[config.mk]
export PLATFORM = ihp-sg13g2
export DESIGN_NAME = ped_request
export DESIGN_NICKNAME = d
export VERILOG_FILES = /design/src/rtl/ped_pkg.sv /design/src/rtl/ped_debounce.sv /design/src/rtl/ped_request.sv
export SDC_FILE = /design/constraint.sdc
export NUM_CORES = 1
export LEC_CHECK = 0
export ABC_AREA = 1
export BUFFER_PORTS_ARGS = -buffer_cell sg13g2_buf_1
export CAP_MARGIN = 20
export CORE_MARGIN = 20
export CORE_UTILIZATION = 50
export CTS_BUF_LIST = sg13g2_buf_16
export DETAILED_ROUTE_END_ITERATION = 7
export GPL_TIMING_DRIVEN = 0
export PLACE_DENSITY = 0.68
export SETUP_SLACK_MARGIN = 0.05
export SLEW_MARGIN = 15
export SYNTH_ARGS = -nofsm -noshare
export SYNTH_HDL_FRONTEND = slang
export SYNTH_SLANG_ARGS = --single-unit
export TNS_END_PERCENT = 100
[constraint.sdc]
create_clock -name pin3_clk_16mhz -period 2.35 [get_ports pin3_clk_16mhz]
set_input_delay 0.47 -clock pin3_clk_16mhz [delete_from_list [all_inputs] [get_ports pin3_clk_16mhz]]
set_output_delay 0.47 -clock pin3_clk_16mhz [all_outputs]
set_load 0.1 [all_outputs]
[src/rtl/ped_pkg.sv]
// Shared types for the pedestrian request path and the traffic-light controller.
// Blink option (PED_WAIT_BLINK_EN) lives in ped_request.
package ped_pkg;

    typedef enum logic [1:0] {
        ST_IDLE     = 2'd0,
        ST_PENDING  = 2'd1,
        ST_COOLDOWN = 2'd2
    } ped_state_e;

    localparam int TIMER_W = 30;
    localparam int DEB_W   = 19;

    // Reload value for a down-counter that spans n cycles; 0 when n is 0.
    function automatic logic [TIMER_W-1:0] span_load(input int unsigned n);
        if (n == 0) begin
            return '0;
        end
        return TIMER_W'(n - 1);
    endfunction

endpackage

[src/rtl/ped_debounce.sv]
// Button synchroniser, debounce counter and press (1->0) pulse generator.
// Level is accepted once the synchronised input differs for DEBOUNCE_CYCLES.
module ped_debounce
    import ped_pkg::*;
#(
    parameter int DEBOUNCE_CYCLES = 320000
) (
    input  logic clk,
    input  logic rst_n,
    input  logic button_n,
    output logic deb,
    output logic press
);

    localparam logic [DEB_W-1:0] DEB_LIM = DEB_W'(DEBOUNCE_CYCLES);

    logic             sync1_q;
    logic             sync2_q;
    logic             deb_q;
    logic             deb_d;
    logic             deb_prev_q;
    logic [DEB_W-1:0] cnt_q;
    logic [DEB_W-1:0] cnt_d;
    logic [DEB_W-1:0] cnt_inc;

    always_comb begin
        cnt_inc = cnt_q + DEB_W'(1);
        deb_d   = deb_q;
        cnt_d   = '0;
        if (sync2_q != deb_q) begin
            if (cnt_inc == DEB_LIM) begin
                deb_d = sync2_q;
            end else begin
                cnt_d = cnt_inc;
            end
        end
    end

    always_ff @(posedge clk or negedge rst_n) begin
        if (!rst_n) begin
            sync1_q    <= 1'b1;
            sync2_q    <= 1'b1;
            deb_q      <= 1'b1;
            deb_prev_q <= 1'b1;
            cnt_q      <= '0;
        end else begin
            sync1_q    <= button_n;
            sync2_q    <= sync1_q;
            deb_q      <= deb_d;
            deb_prev_q <= deb_q;
            cnt_q      <= cnt_d;
        end
    end

    assign deb   = deb_q;
    assign press = deb_prev_q & ~deb_q;

endmodule

[src/rtl/ped_request.sv]
// Pedestrian request FSM: latches a press, holds ped_req until ack, then cools down.
// Define PED_WAIT_BLINK_EN to blink the WAIT lamp at 1 Hz while pending.
module ped_request
    import ped_pkg::*;
#(
    parameter int TIMER_SCALE     = 16000000,
    parameter int DEBOUNCE_CYCLES = 320000,
    parameter int COOLDOWN_S      = 5
) (
    input  logic pin3_clk_16mhz,
    input  logic pin2_rst_n,
    input  logic pin9_button_n,
    input  logic ped_ack,
    output logic ped_req,
    output logic pin10_wait_lamp,
    output logic press_seen
);

    localparam logic [TIMER_W-1:0] CD_LOAD =
        span_load(COOLDOWN_S * TIMER_SCALE);

    logic               press;
    logic               deb_unused;
    ped_state_e         state_q;
    ped_state_e         state_d;
    logic [TIMER_W-1:0] timer_q;
    logic [TIMER_W-1:0] timer_d;
    logic               ped_req_q;
    logic               lamp_q;
    logic               lamp_d;
    logic               press_seen_q;

    ped_debounce #(
        .DEBOUNCE_CYCLES(DEBOUNCE_CYCLES)
    ) u_debounce (
        .clk     (pin3_clk_16mhz),
        .rst_n   (pin2_rst_n),
        .button_n(pin9_button_n),
        .deb     (deb_unused),
        .press   (press)
    );

    always_comb begin
        state_d = state_q;
        timer_d = timer_q;
        case (state_q)
            ST_IDLE: begin
                if (press) begin
                    state_d = ST_PENDING;
                end
            end
            ST_PENDING: begin
                if (ped_ack) begin
                    if (COOLDOWN_S != 0) begin
                        state_d = ST_COOLDOWN;
                        timer_d = CD_LOAD;
                    end else begin
                        state_d = ST_IDLE;
                    end
                end
            end
            ST_COOLDOWN: begin
                if (timer_q == '0) begin
                    state_d = ST_IDLE;
                end else begin
                    timer_d = timer_q - TIMER_W'(1);
                end
            end
            default: begin
                state_d = ST_IDLE;
            end
        endcase
    end

`ifdef PED_WAIT_BLINK_EN
    localparam logic [TIMER_W-1:0] HALF_LOAD = span_load(TIMER_SCALE / 2);

    logic [TIMER_W-1:0] blink_q;
    logic [TIMER_W-1:0] blink_d;

    // Lamp starts lit on entry, then toggles each half second.
    always_comb begin
        blink_d = blink_q;
        lamp_d  = 1'b0;
        if (state_d == ST_PENDING) begin
            if (state_q != ST_PENDING) begin
                blink_d = HALF_LOAD;
                lamp_d  = 1'b1;
            end else if (blink_q == '0) begin
                blink_d = HALF_LOAD;
                lamp_d  = ~lamp_q;
            end else begin
                blink_d = blink_q - TIMER_W'(1);
                lamp_d  = lamp_q;
            end
        end
    end
`else
    always_comb begin
        lamp_d = (state_d == ST_PENDING);
    end
`endif

    always_ff @(posedge pin3_clk_16mhz or negedge pin2_rst_n) begin
        if (!pin2_rst_n) begin
            state_q      <= ST_IDLE;
            timer_q      <= '0;
            ped_req_q    <= 1'b0;
            lamp_q       <= 1'b0;
            press_seen_q <= 1'b0;
`ifdef PED_WAIT_BLINK_EN
            blink_q      <= '0;
`endif
        end else begin
            state_q      <= state_d;
            timer_q      <= timer_d;
            ped_req_q    <= (state_d == ST_PENDING);
            lamp_q       <= lamp_d;
            press_seen_q <= press;
`ifdef PED_WAIT_BLINK_EN
            blink_q      <= blink_d;
`endif
        end
    end

    assign ped_req         = ped_req_q;
    assign pin10_wait_lamp = lamp_q;
    assign press_seen      = press_seen_q;

endmodule

# == After elaboration in Yosys (flattened, before gate mapping) ==
# Cells that the tools add are included.
# totals
latch_bits,0
out_inout_bits,3
regBits,57
in_bits,4
memories,0
ram_bits,0
mem_bits_ro,0
elab_cells,34
# classes
mux,9
order_cmp,0
bitwise,2
n_div,0
eq_ne,7
mul,0
n_shift,0
n_reduce_logical,5
n_addsub,2
# ops
cell,n
$mux W30,2
$pmux W30 S2,1
$mux W19,2
$logic_not A30 Y1,1
$sub A30 B1 Y30 const B,1
$add A19 B1 Y19 const B,1
$eq A19 B19 Y1 const B,1
$mux W2,3
$pmux W2 S3,1
$eq A2 B1 Y1 const B,2
$ne A2 B2 Y1 const B,2
$reduce_and A3 Y1,1
$eq A2 B2 Y1 const B,1
$logic_not A2 Y1,1
$reduce_and A2 Y1,1
$reduce_bool A2 Y1,1
$and A1 B1 Y1,1
$ne A1 B1 Y1,1
$not A1 Y1,1

# == Depth between registers and ports, before layout ==
# Gate-level depths: netlist (run 1).
# depth
ltp_word,5
ltp_mapped,17
mapped_depth_nobuf,17

# == Modules after synthesis ==
# Synthesis (run 1) repeated with hierarchy kept, for this count alone.
# hier_totals
hier_cells,403
hier_area_um2,5537.5
# by_module_without_submodules
mod,seq_area_each_um2,area_per_inst_um2,instances,cells_each
ped_request,1616.6,3481.8,1,267
ped_debounce,1126.7,2055.7,1,136

# == Worst setup path before layout (run 1) ==
# Ideal clock, no wire load.
# synth_path
path_kind,flip-flop to flip-flop
start,register u_debounce.cnt_q[0]
end,register u_debounce.deb_q (netlist: u_debounce.deb)
stages_incl_launch_ff,16
synth_period_minus_slack_ps,1763
setup_time_ps,118
n_path_buf,0
path_slack_ps,587
arrival_ps,1646
required_ps,2232
cell_sequence,dfrbpq_1 > nand3_1 > nor2b_1 > nand2_1 > nor2b_1 > nand2_1 > nor2b_1 > nand2_2 > nor2b_2 > nand2b_2 > nor3_2 > nand3_1 > xor2_1 > nor3_2 > nand2_1 > nand2_1
# synth_via
elab_chain_len,3
# synth_lines
element,line,rtl
from (decl),ped_debounce.sv:22,logic [DEB_W-1:0] cnt_q;
from (signal assigned),ped_debounce.sv:51,cnt_q <= cnt_d;
$add A19 B1 Y19,ped_debounce.sv:27,cnt_inc = cnt_q + DEB_W'(1);
$eq A19 B19 Y1,ped_debounce.sv:31,if (cnt_inc == DEB_LIM) begin
$reduce_and A2 Y1 (no line),--,
to (signal assigned),ped_debounce.sv:43,deb_q <= 1'b1;
to (signal assigned),ped_debounce.sv:49,deb_q <= deb_d;
to (decl),ped_debounce.sv:19,logic deb_q;
# No other way between the ends.
# A chain may end at the register's enable or synchronous reset.

# == Final worst setup path (run 1) ==
# layout_path
start,register timer_q[0]
end,register timer_q[7]
# layout_via
elab_chain_len,3
# layout_lines
element,line,rtl
from (decl),ped_request.sv:26,logic [TIMER_W-1:0] timer_q;
from (signal assigned),ped_request.sv:116,timer_q <= timer_d;
$sub A30 B1 Y30 / $logic_not A30 Y1 (equally long branches),"ped_request.sv:66, ped_request.sv:63",
$mux W30 / $ne A2 B2 Y1 (equally long branches),--,
$pmux W30 S2 / $reduce_and A3 Y1 (equally long branches),--,
# Several ways; a longest one is shown, not always the timed one. The select of a mux whose other input is x is not followed.

==> results.py, run 1 <==
metrics = {
    "global_route": {
        "grt_max_degree": 9,
        "overflow": 0,
        "grt_pass1_wl_mm": 14.0,
        "grt_pass1_vias": 2484,
        "grt_antenna_before_repair": 0,
        "grt.total_usage": 0.0604,
    },
    "clocking": {
        "clock-sinks": 56,
        "ctsHoldBuffers": 0,
        "root_buffer": "buf_16",
        "htreeDepth": 3,
        "cts_made_buffers": 9,
        "cts_tree": "built",
        "clock_path_buffers": 2,
        "clk_latency_ns": 0.16,
        "clkTransAtPathRegs_ns": 0.02,
    },
    "pwr": {
        "p_int_mw": 1.86,
        "p_comb_frac": 0.011,
        "clockPowerShare": 0.383,
        "switching_share": 0.133,
        "power.share.sequential": 0.605,
        "p_leak_nw": 293,
        "p_sw_uw": 285,
        "vdd_drop_max_mv": 10.6,
        "power_density_nw_per_um2": 358,
    },
    "cells_and_area": {
        "num-nets-final": 419,
        "layout_commonest_cell": "nand2_1",
        "syn2layout_area_growth_pct": 12.3,
        "layout-drive-gt1-share": 0.0678,
        "antenna_cells": 0,
        "layout_common_cells": "nand2_1, dfrbpq_1, nand3_1",
        "fillers": 523,
        "final_util": 0.593,
    },
    "timing": {
        "hold_viol_final": 0,
        "fin_crit_sh": 0.868,
        "drv_fanout": 0,
        "slew_violations": 0,
        "finClkSkew_ns": 0.00199,
        "relSlewSlack": 0.832,
        "tns_ns": 0,
        "max_freq_ghz": 0.490,
        "worst_pin_slew_ns": 0.422,
        "rsz0062_at_grt": "no",
        "setup_viol": 0,
        "min_period_ns": 2.04,
    },
    "critical_path": {
        "crit_type": "register to register",
        "cp-end-kind": "register",
        "start_kind": "register",
        "slowest_stage": "dfrbpq_1",
        "crit_fanout": 8,
        "critPathBufInv": 4,
        "critical_path.cell_chain": "nor2_2 > nand4_1 > nor3_2 > nand4_1 > buf_4 > nor3_2 > nand4_1 > buf_2 > nor3_2 > nand3_1 > nand2_1 > nand2_2 > buf_4 > buf_1 > nand2_1 > nand2_1",
        "rr_worst_depth": 16,
        "worst_ep_required_time_ns": 2.39,
        "arrival_ns": 2.08,
        "path_delay_family": "simple AND/OR/NAND/NOR gates",
        "cp_slowest_stage_delay_ns": 0.20,
        "cp_num_cells": 16,
    },
    "routing": {
        "routed_wl_mm": 8.44,
        "drcViolationCount": 0,
        "route.metal4.wl_um": 287,
        "drt_iter0_markers": 98,
        "drtAntennaViolNets": 0,
        "vias": 2427,
        "metal3WireLength_mm": 3.78,
        "drtPass1Iterations": 4,
        "wl_per_cell_um": 20.4,
        "vias_per_cell": 5.88,
        "metal2_length_mm": 4.37,
    },
    "logic_synthesis": {
        "ys.flop_type": "dfrbpq_1",
        "synth-seq-cells": 56,
        "syn_area_per_cell_um2": 14.3,
        "syn_inst": 372,
        "synthesis.area_um2": 5330,
        "yosysWarnings": 1,
        "synth_cell_type_count": 22,
        "ys_seq_area_frac": 0.515,
        "syn_nets": 376,
    },
    "placed_design": {
        "io_buffers": 6,
        "place_hpwl_mm": 5.93,
        "finalWeightedCongestion": 0.460,
    },
    "floorplanning": {
        "die_x_um": 143,
        "rows": 26,
        "ioPinCount": 7,
        "dieHeight_um": 143,
        "fp.dieArea_um2": 20500,
        "nWellTaps": 0,
        "core_um2": 10100,
        "initial_core_util": 0.528,
    },
    "outcome": {
        "status": "complete, no violations",
    },
    "min_path": {
        "min-delay-path-class": "register to register",
        "hold-path-cell-count": 0,
    },
    "flow_run": {
        "max-cap-violations": 0,
    },
}
[routing by layer]
| metal | part of all wire | track usage | vias up |
|---|---|---|---|
| Metal1 | - | - | 1317 |
| Metal2 | 0.52 | 0.145 | 1060 |
| Metal3 | 0.45 | 0.100 | 50 |
| Metal4 | 0.034 | 0.00138 | 0 |
| Metal5 | 0 | 0 | - |
[per-stage QoR]
step | area [um^2] | power (mW) | hold WS [ns] | setup slack [ns] | cells
after global routing | 5980 | 2.19 | 0.203 | 0.0826 | 413
after CTS | 5960 | 2.16 | 0.197 | 0.154 | 411
after floorplan | 5330 | 1.31 | 0.184 | 0.587 | 372
after global placement | 5370 | 1.33 | 0.184 | 0.208 | 378
after detailed placement | 5530 | 1.33 | 0.184 | 0.0345 | 400
final | 5980 | 2.14 | 0.192 | 0.311 | 413
[path summary, 6_finish.rpt]
| kind | start | to | slack, ns |
|---|---|---|---|
| setup / recovery | timer_q[0]$_DFFE_PN0P_ | timer_q[7]$_DFFE_PN0P_ | 0.31 |
| hold / removal | u_debounce.sync1_q$_DFF_PN1_ | u_debounce.sync2_q$_DFF_PN1_ | 0.19 |
| setup reg to reg | timer_q[0]$_DFFE_PN0P_ | timer_q[7]$_DFFE_PN0P_ | 0.31 |
| max in group asynchronous | pin2_rst_n | u_debounce.cnt_q[3]$_DFF_PN0_ | 1.17 |
| hold reg to reg | u_debounce.sync1_q$_DFF_PN1_ | u_debounce.sync2_q$_DFF_PN1_ | 0.19 |
| min in group asynchronous | pin2_rst_n | u_debounce.cnt_q[8]$_DFF_PN0_ | 0.63 |
[power groups by stage]
stage                     Combinational [mW]  Clock (mW)  Sequential, mW
final                                 0.0243       0.821            1.30
after global routing                  0.0275       0.868            1.30
after CTS                             0.0251       0.835            1.30
after detailed placement              0.0248           0            1.31
after global placement                0.0198           0            1.31
after floorplan                      0.00482           0            1.31
[flip-flops by register name, indices dropped and copies added, names as in the netlist]
signal                 cells
u_debounce.sync2_q         1
u_debounce.cnt_q          19
state_q                    2
timer_q                   30
u_debounce.deb             1
u_debounce.deb_prev_q      1
press_seen                 1
u_debounce.sync1_q         1
[worst reg2reg max path, delay by kind of cell (launching register included)]
family | cells | stage delay, ns
flip-flops | 1 | 0.20
buffers and inverters | 4 | 0.47
AND/OR/NAND/NOR | 12 | 1.23
[synthesized netlist by cell type, types with 4 or more instances]
cell type,n,area [um^2]
buf_1,8,58.1
nor3_1,16,145
nand4_1,4,43.5
nor2b_1,6,54.4
inv_1,37,201
dfrbpq_1,56,2740
nand2_1,113,820
nor2_1,27,196
nor4_1,5,54.4
a21oi_1,20,181
nand3_1,48,435
xnor2_1,4,58.1
nand2b_1,8,72.6
nor3_2,5,81.6
[area by class of cell]
type / count / area, um^2 / area share
inverters: 37 / 201 / 0.0337
plain buffers: 14 / 129 / 0.0215
clock buffers: 9 / 408 / 0.0682
repair buffers: 32 / 241 / 0.0403
flip-flops and latches: 56 / 2740 / 0.459
multi-input cells: 265 / 2260 / 0.378
[logic make-up after synthesis]
| kind of cell | after synthesis | share of synthesized area |
|---|---|---|
| AOI/OAI and AO/OA | 21 | 0.0358 |
| xor gates and xnor gates | 7 | 0.0191 |
| buffers and inverters | 51 | 0.0620 |
| DFF | 56 | 0.515 |
| and+or+nand+nor | 237 | 0.368 |
[what timing repair did]
action / 4_1_cts / 5_1_grt
pin swaps: 0 / 2
setup buffers: 2 / 2
endpoints found under the setup margin: 15 / 26
gates resized for setup: 0 / 1
Power figures use the tool's default switching activity.
==> run 2: changes to the inputs <==
--- a/config.mk
+++ b/config.mk
@@ -14,7 +14,7 @@
 export DETAILED_ROUTE_END_ITERATION = 7
 export GPL_TIMING_DRIVEN = 0
 export PLACE_DENSITY = 0.68
-export SETUP_SLACK_MARGIN = 0.05
+export SETUP_SLACK_MARGIN = 0.4
 export SLEW_MARGIN = 15
 export SYNTH_ARGS = -nofsm -noshare
 export SYNTH_HDL_FRONTEND = slang
==> constraint.sdc (replaced) <==
create_clock -name pin3_clk_16mhz -period 2.2 [get_ports pin3_clk_16mhz]
set_input_delay 0.44 -clock pin3_clk_16mhz [delete_from_list [all_inputs] [get_ports pin3_clk_16mhz]]
set_output_delay 0.44 -clock pin3_clk_16mhz [all_outputs]
set_load 0.1 [all_outputs]
==> run 2 against run 1 <==
Net effect:
- final cell count rose by 22%
- hold slack improved by 0.0011 ns
- global-route usage rose by 0.78 points
- die area did not move
- clock skew barely moved
- clock power rose by 7.4%
- sequential share of layout area fell by 7.2 points
- critical path depth did not move
- sequential power rose by 7%
- maximum frequency rose by 2.8%
- critical path type unchanged
- critical endpoint is now u_debounce.cnt_q[15]$_DFF_PN0_
==> results.py, run 2 (synthesis gave the netlist of run 1 again) <==
metrics = {
    "clocking": {
        "clock-sinks": 56,
        "root_buffer": "buf_16",
        "clk_latency_ns": 0.16,
        "cts_tree": "built",
        "ctsHoldBuffers": 0,
        "cts_made_buffers": 9,
        "htreeDepth": 3,
        "clock_path_buffers": 2,
        "clkTransAtPathRegs_ns": 0.03,
    },
    "critical_path": {
        "cp-end-kind": "register",
        "r2r_start": "u_debounce.cnt_q[2]$_DFF_PN0_",
        "rr_worst_depth": 16,
        "arrival_ns": 2.02,
        "ff2ff_setup_slack_ns": 0.22,
        "start_kind": "register",
        "crit_type": "register to register",
        "worst_ep_required_time_ns": 2.24,
        "crit_fanout": 5,
        "reg2reg_to": "u_debounce.cnt_q[15]$_DFF_PN0_",
    },
    "timing": {
        "relSlewSlack": 0.828,
        "worst_pin_slew_ns": 0.432,
        "rsz0062_at_grt": "yes",
        "drv_fanout": 0,
        "tns_ns": 0,
        "min_period_ns": 1.98,
        "setup_viol": 0,
        "hold_viol_final": 0,
        "finClkSkew_ns": 0.00236,
        "setup_ws_ns": 0.218,
        "fin_hold_ws_ns": 0.193,
        "max_freq_ghz": 0.504,
        "fin_crit_sh": 0.901,
        "slew_violations": 0,
    },
    "min_path": {
        "min_to": "u_debounce.sync2_q$_DFF_PN1_",
        "hold-path-cell-count": 0,
        "min-delay-path-class": "register to register",
        "min_from": "u_debounce.sync1_q$_DFF_PN1_",
    },
    "routing": {
        "drtPass1Iterations": 4,
        "wl_per_cell_um": 21.3,
        "drtAntennaViolNets": 0,
        "vias": 2870,
        "metal3WireLength_mm": 4.22,
        "route.metal4.wl_um": 502,
        "vias_per_cell": 5.71,
        "drt_iter0_markers": 147,
        "drcViolationCount": 0,
        "routed_wl_mm": 10.7,
        "metal2_length_mm": 6.01,
    },
    "cells_and_area": {
        "regArea_um2": 2750,
        "layout-drive-gt1-share": 0.223,
        "num-nets-final": 509,
        "fillers": 449,
        "syn2layout_area_growth_pct": 33.7,
        "top_regs": "timer_q (30), u_debounce.cnt_q (19), state_q (2)",
        "largest_reg_flops": 30,
        "layout_commonest_cell": "buf_1",
        "layout_common_cells": "buf_1, nand2_1, dfrbpq_1",
        "multi_input_area_um2": 2500,
        "antenna_cells": 0,
        "regMostFlops": "timer_q",
    },
    "floorplanning": {
        "fp.dieArea_um2": 20500,
        "initial_core_util": 0.528,
        "dieHeight_um": 143,
        "ioPinCount": 7,
        "die_x_um": 143,
        "rows": 26,
        "core_um2": 10100,
        "nWellTaps": 0,
    },
    "pwr": {
        "p_total_mw": 2.30,
        "clockPowerShare": 0.384,
        "switching_share": 0.135,
        "power.share.sequential": 0.604,
        "vdd_drop_max_mv": 3.92,
        "p_comb_frac": 0.012,
        "p_int_mw": 1.99,
        "p_leak_nw": 244,
        "power_density_nw_per_um2": 322,
        "p_sw_uw": 311,
    },
    "global_route": {
        "grt_pass1_vias": 2698,
        "grt_antenna_before_repair": 0,
        "grt_pass1_wl_mm": 15.8,
        "grt_max_degree": 9,
        "grt.total_usage": 0.0682,
        "overflow": 0,
    },
    "placed_design": {
        "io_buffers": 6,
        "place_hpwl_mm": 5.93,
        "finalWeightedCongestion": 0.460,
        "pre_cts_ws_ns": -0.116,
    },
    "flow_run": {
        "max-cap-violations": 0,
    },
    "outcome": {
        "status": "complete, no violations",
    },
}
run 2: cell count changes in the layout (fill, tap and decap cells not counted), sizes merged:
cell,previous run,this run
buf,55,145
run 2: worst max path at each step:
stage                                  startpoint                        endpoint  slack [ns]
finish              u_debounce.cnt_q[2]$_DFF_PN0_  u_debounce.cnt_q[15]$_DFF_PN0_        0.22
global route               timer_q[1]$_DFFE_PN0P_          timer_q[7]$_DFFE_PN0P_        0.06
CTS                        timer_q[0]$_DFFE_PN0P_         timer_q[20]$_DFFE_PN0P_        0.31
detailed placement         timer_q[0]$_DFFE_PN0P_          timer_q[7]$_DFFE_PN0P_       -0.12
global placement           timer_q[0]$_DFFE_PN0P_         timer_q[19]$_DFFE_PN0P_        0.06
floorplan           u_debounce.cnt_q[0]$_DFF_PN0_      u_debounce.deb$_DFFE_PN1P_        0.44
run 2: through the flow:
stage                     instances  area, um^2   util
final                           503        7130  0.706
after global routing            503        7130  0.706
after CTS                       455        6460  0.640
after detailed placement        400        5530  0.548
after global placement          378        5370  0.532
after floorplan                 372        5330      -
run 2: cell type report:
class | instances | area share
multi-input cells | 265 | 0.351
plain buffers | 14 | 0.0219
flip-flops and latches | 56 | 0.386
inverters | 37 | 0.0295
clock buffers | 9 | 0.0573
repair buffers | 122 | 0.154
run 2: power by group through the flow:
stage	clock, mW	sequential, mW	combinational (mW)
after global placement	0	1.40	0.0211
after floorplan	0	1.40	0.00515
after CTS	0.892	1.39	0.0268
after detailed placement	0	1.40	0.0264
final	0.882	1.39	0.0273
after global routing	0.927	1.39	0.0299
run 2: timing repair:
action	in CTS	in global routing
resized for setup	41	64
setup buffers	46	48
pin swaps	24	27
endpoints found under the setup margin	38	38
run 2: per-layer routing:
metal	track usage	vias up	part of all wire
Metal1	-	1503	-
Metal2	0.173	1291	0.56
Metal3	0.102	76	0.39
Metal4	0.00738	0	0.047
Metal5	0	-	0
run 2: critical path: stages, from the launching register on:
cell and delay [ns]:
dfrbpq_1 0.19, nand3_1 0.14, nor2b_1 0.14, nand2_2 0.09
nor2b_2 0.08, nand2_2 0.07, nor2b_2 0.08, nand2_2 0.08
nor2b_2 0.09, nand2b_2 0.13, xnor2_1 0.15, nand2_1 0.09
nor2_1 0.09, nand3_1 0.12, nor3_2 0.16, buf_2 0.14
nor3_2 0.03
==> run 3: changes to the inputs <==
--- a/config.mk
+++ b/config.mk
@@ -9,11 +9,11 @@
 export BUFFER_PORTS_ARGS = -buffer_cell sg13g2_buf_1
 export CAP_MARGIN = 20
 export CORE_MARGIN = 20
-export CORE_UTILIZATION = 50
+export CORE_UTILIZATION = 54
 export CTS_BUF_LIST = sg13g2_buf_16
 export DETAILED_ROUTE_END_ITERATION = 7
 export GPL_TIMING_DRIVEN = 0
-export PLACE_DENSITY = 0.68
+export PLACE_DENSITY = 0.73
 export SETUP_SLACK_MARGIN = 0.4
 export SLEW_MARGIN = 15
 export SYNTH_ARGS = -nofsm -noshare
==> run 3 against run 2 <==
Net effect:
- non-clock buffer count increased by 1
- count of clock-buffer cells in the layout unchanged
- wire length is 8.4% higher
- hold slack got worse by 0.00080 ns
- clock skew about the same
- global-route usage grew 0.58 points
- worst setup slack got worse by 0.090 ns
- core utilization rose by 6.1 points
- clock power rose by 0.5%
- register-to-register slack lost 0.09 ns
- largest power group unchanged
==> results.py, run 3 (synthesis gave the netlist of run 1 again) <==
metrics = {
    "placed_design": {
        "place_hpwl_mm": 5.98,
        "finalWeightedCongestion": 0.472,
        "io_buffers": 6,
        "pre_cts_ws_ns": -0.0798,
    },
    "routing": {
        "drcViolationCount": 0,
        "routed_wl_mm": 11.6,
        "vias": 3045,
        "drtPass1Iterations": 4,
        "drtAntennaViolNets": 0,
        "wl_per_cell_um": 23.1,
        "drt_iter0_markers": 269,
        "vias_per_cell": 6.04,
    },
    "clocking": {
        "clk_latency_ns": 0.16,
        "cts_made_buffers": 9,
        "clock-sinks": 56,
        "root_buffer": "buf_16",
        "clock_path_buffers": 2,
        "htreeDepth": 3,
        "clkTransAtPathRegs_ns": 0.02,
        "cts_tree": "built",
    },
    "floorplanning": {
        "initial_core_util": 0.570,
        "die_x_um": 139,
        "ioPinCount": 7,
        "fp.dieArea_um2": 19400,
        "core_um2": 9340,
        "dieHeight_um": 139,
        "nWellTaps": 0,
        "rows": 25,
    },
    "timing": {
        "drv_fanout": 0,
        "setup_ws_ns": 0.127,
        "slew_violations": 0,
        "rsz0062_at_grt": "yes",
        "min_period_ns": 2.07,
        "max_freq_ghz": 0.482,
        "hold_viol_final": 0,
        "relSlewSlack": 0.830,
        "worst_pin_slew_ns": 0.427,
        "fin_hold_ws_ns": 0.192,
        "finClkSkew_ns": 0.00270,
        "fin_crit_sh": 0.942,
        "setup_viol": 0,
    },
    "critical_path": {
        "crit_fanout": 4,
        "crit_type": "register to register",
        "cp-end-kind": "register",
        "arrival_ns": 2.10,
        "worst_ep_required_time_ns": 2.23,
        "start_kind": "register",
    },
    "global_route": {
        "grt.total_usage": 0.0740,
        "grt_pass1_vias": 2822,
        "grt_pass1_wl_mm": 16.7,
        "grt_antenna_before_repair": 0,
        "overflow": 0,
        "grt_max_degree": 9,
    },
    "pwr": {
        "power.share.sequential": 0.603,
        "p_leak_nw": 200,
        "power_density_nw_per_um2": 321,
        "p_sw_uw": 316,
        "clockPowerShare": 0.385,
        "vdd_drop_max_mv": 3.33,
        "p_int_mw": 1.99,
        "p_comb_frac": 0.013,
        "switching_share": 0.137,
    },
    "cells_and_area": {
        "largest_reg_flops": 30,
        "layout_commonest_cell": "buf_1",
        "final_util": 0.767,
        "num-nets-final": 510,
        "syn2layout_area_growth_pct": 34.5,
        "layout-drive-gt1-share": 0.240,
        "layout_common_cells": "buf_1, nand2_1, nand2_2",
        "regMostFlops": "timer_q",
        "antenna_cells": 0,
        "top_regs": "timer_q (30), u_debounce.cnt_q (19), state_q (2)",
    },
    "flow_run": {
        "max-cap-violations": 0,
    },
    "outcome": {
        "status": "complete, no violations",
    },
    "min_path": {
        "min-delay-path-class": "register to register",
    },
}
[run 3: cell count changes in the layout (fill, tap and decap cells not counted), sizes merged]
cell  before  now
buf      145  146
[run 3: final timing paths]
check                      slack (ns)                          start  cells past startpoint                             end
max in group asynchronous        1.11                     pin2_rst_n                      4         timer_q[28]$_DFFE_PN0P_
min in group asynchronous        0.73                     pin2_rst_n                      3  u_debounce.cnt_q[18]$_DFF_PN0_
hold reg to reg                  0.19   u_debounce.sync1_q$_DFF_PN1_                      0    u_debounce.sync2_q$_DFF_PN1_
hold / removal                   0.19   u_debounce.sync1_q$_DFF_PN1_                      0    u_debounce.sync2_q$_DFF_PN1_
setup / recovery                 0.13  u_debounce.cnt_q[0]$_DFF_PN0_                     24   u_debounce.cnt_q[5]$_DFF_PN0_
setup reg to reg                 0.13  u_debounce.cnt_q[0]$_DFF_PN0_                     24   u_debounce.cnt_q[5]$_DFF_PN0_
[run 3: cell type report]
| class | instances | area (um^2) |
|---|---|---|
| Buffer | 14 | 156 |
| Clock buffer | 9 | 408 |
| Fill cell | 361 | 2180 |
| Inverter | 37 | 207 |
| Multi-Input combinational cell | 265 | 2520 |
| Sequential cell | 56 | 2750 |
| Timing Repair Buffer | 123 | 1120 |
[run 3: critical path: stages, from the launching register on]
cell and delay, ns:
dfrbpq_2 0.20, nand3_1 0.18, nor2b_2 0.10, nand2_2 0.07, buf_1 0.08, buf_1 0.06, buf_1 0.06, buf_1 0.06
buf_1 0.06, buf_1 0.06, buf_2 0.07, buf_1 0.06, buf_1 0.06, buf_1 0.07, buf_1 0.07, buf_1 0.07
buf_1 0.07, buf_1 0.07, buf_1 0.07, buf_1 0.06, buf_1 0.07, buf_1 0.07, inv_2 0.05, nor2_2 0.04
nor3_2 0.09
[run 3: repair_timing]
| action | in CTS | in global routing |
|---|---|---|
| resized for setup | 66 | 48 |
| setup buffers | 67 | 27 |
| pin swaps | 23 | 22 |
| setup endpoints to repair | 38 | 41 |
| hold buffers | 0 | 0 |
[run 3: per-stage QoR]
stage	cells	cell area, um^2	TNS (ns)	total power [mW]
6_report	504	7170	0	2.30
5_1_grt	504	7170	-0.0659	2.34
4_1_cts	477	6780	0	2.30
3_5_place_dp	401	5540	-1.59	1.42
3_3_place_gp	378	5370	0	1.42
2_1_floorplan	372	5330	0	1.40
[run 3: layer usage]
metal	track usage	vias to the layer above	wire, um
Metal5	0	-	25
Metal4	0.00144	4	977
Metal3	0.107	161	4440
Metal2	0.200	1371	6190
Metal1	-	1509	-
[run 3: power by group through the flow]
stage | Clock, mW | Sequential (mW) | Combinational [mW]
after floorplan | 0 | 1.40 | 0.00515
after global placement | 0 | 1.40 | 0.0209
after detailed placement | 0 | 1.40 | 0.0262
after CTS | 0.889 | 1.39 | 0.0267
after global routing | 0.923 | 1.39 | 0.0315
final | 0.886 | 1.39 | 0.0290
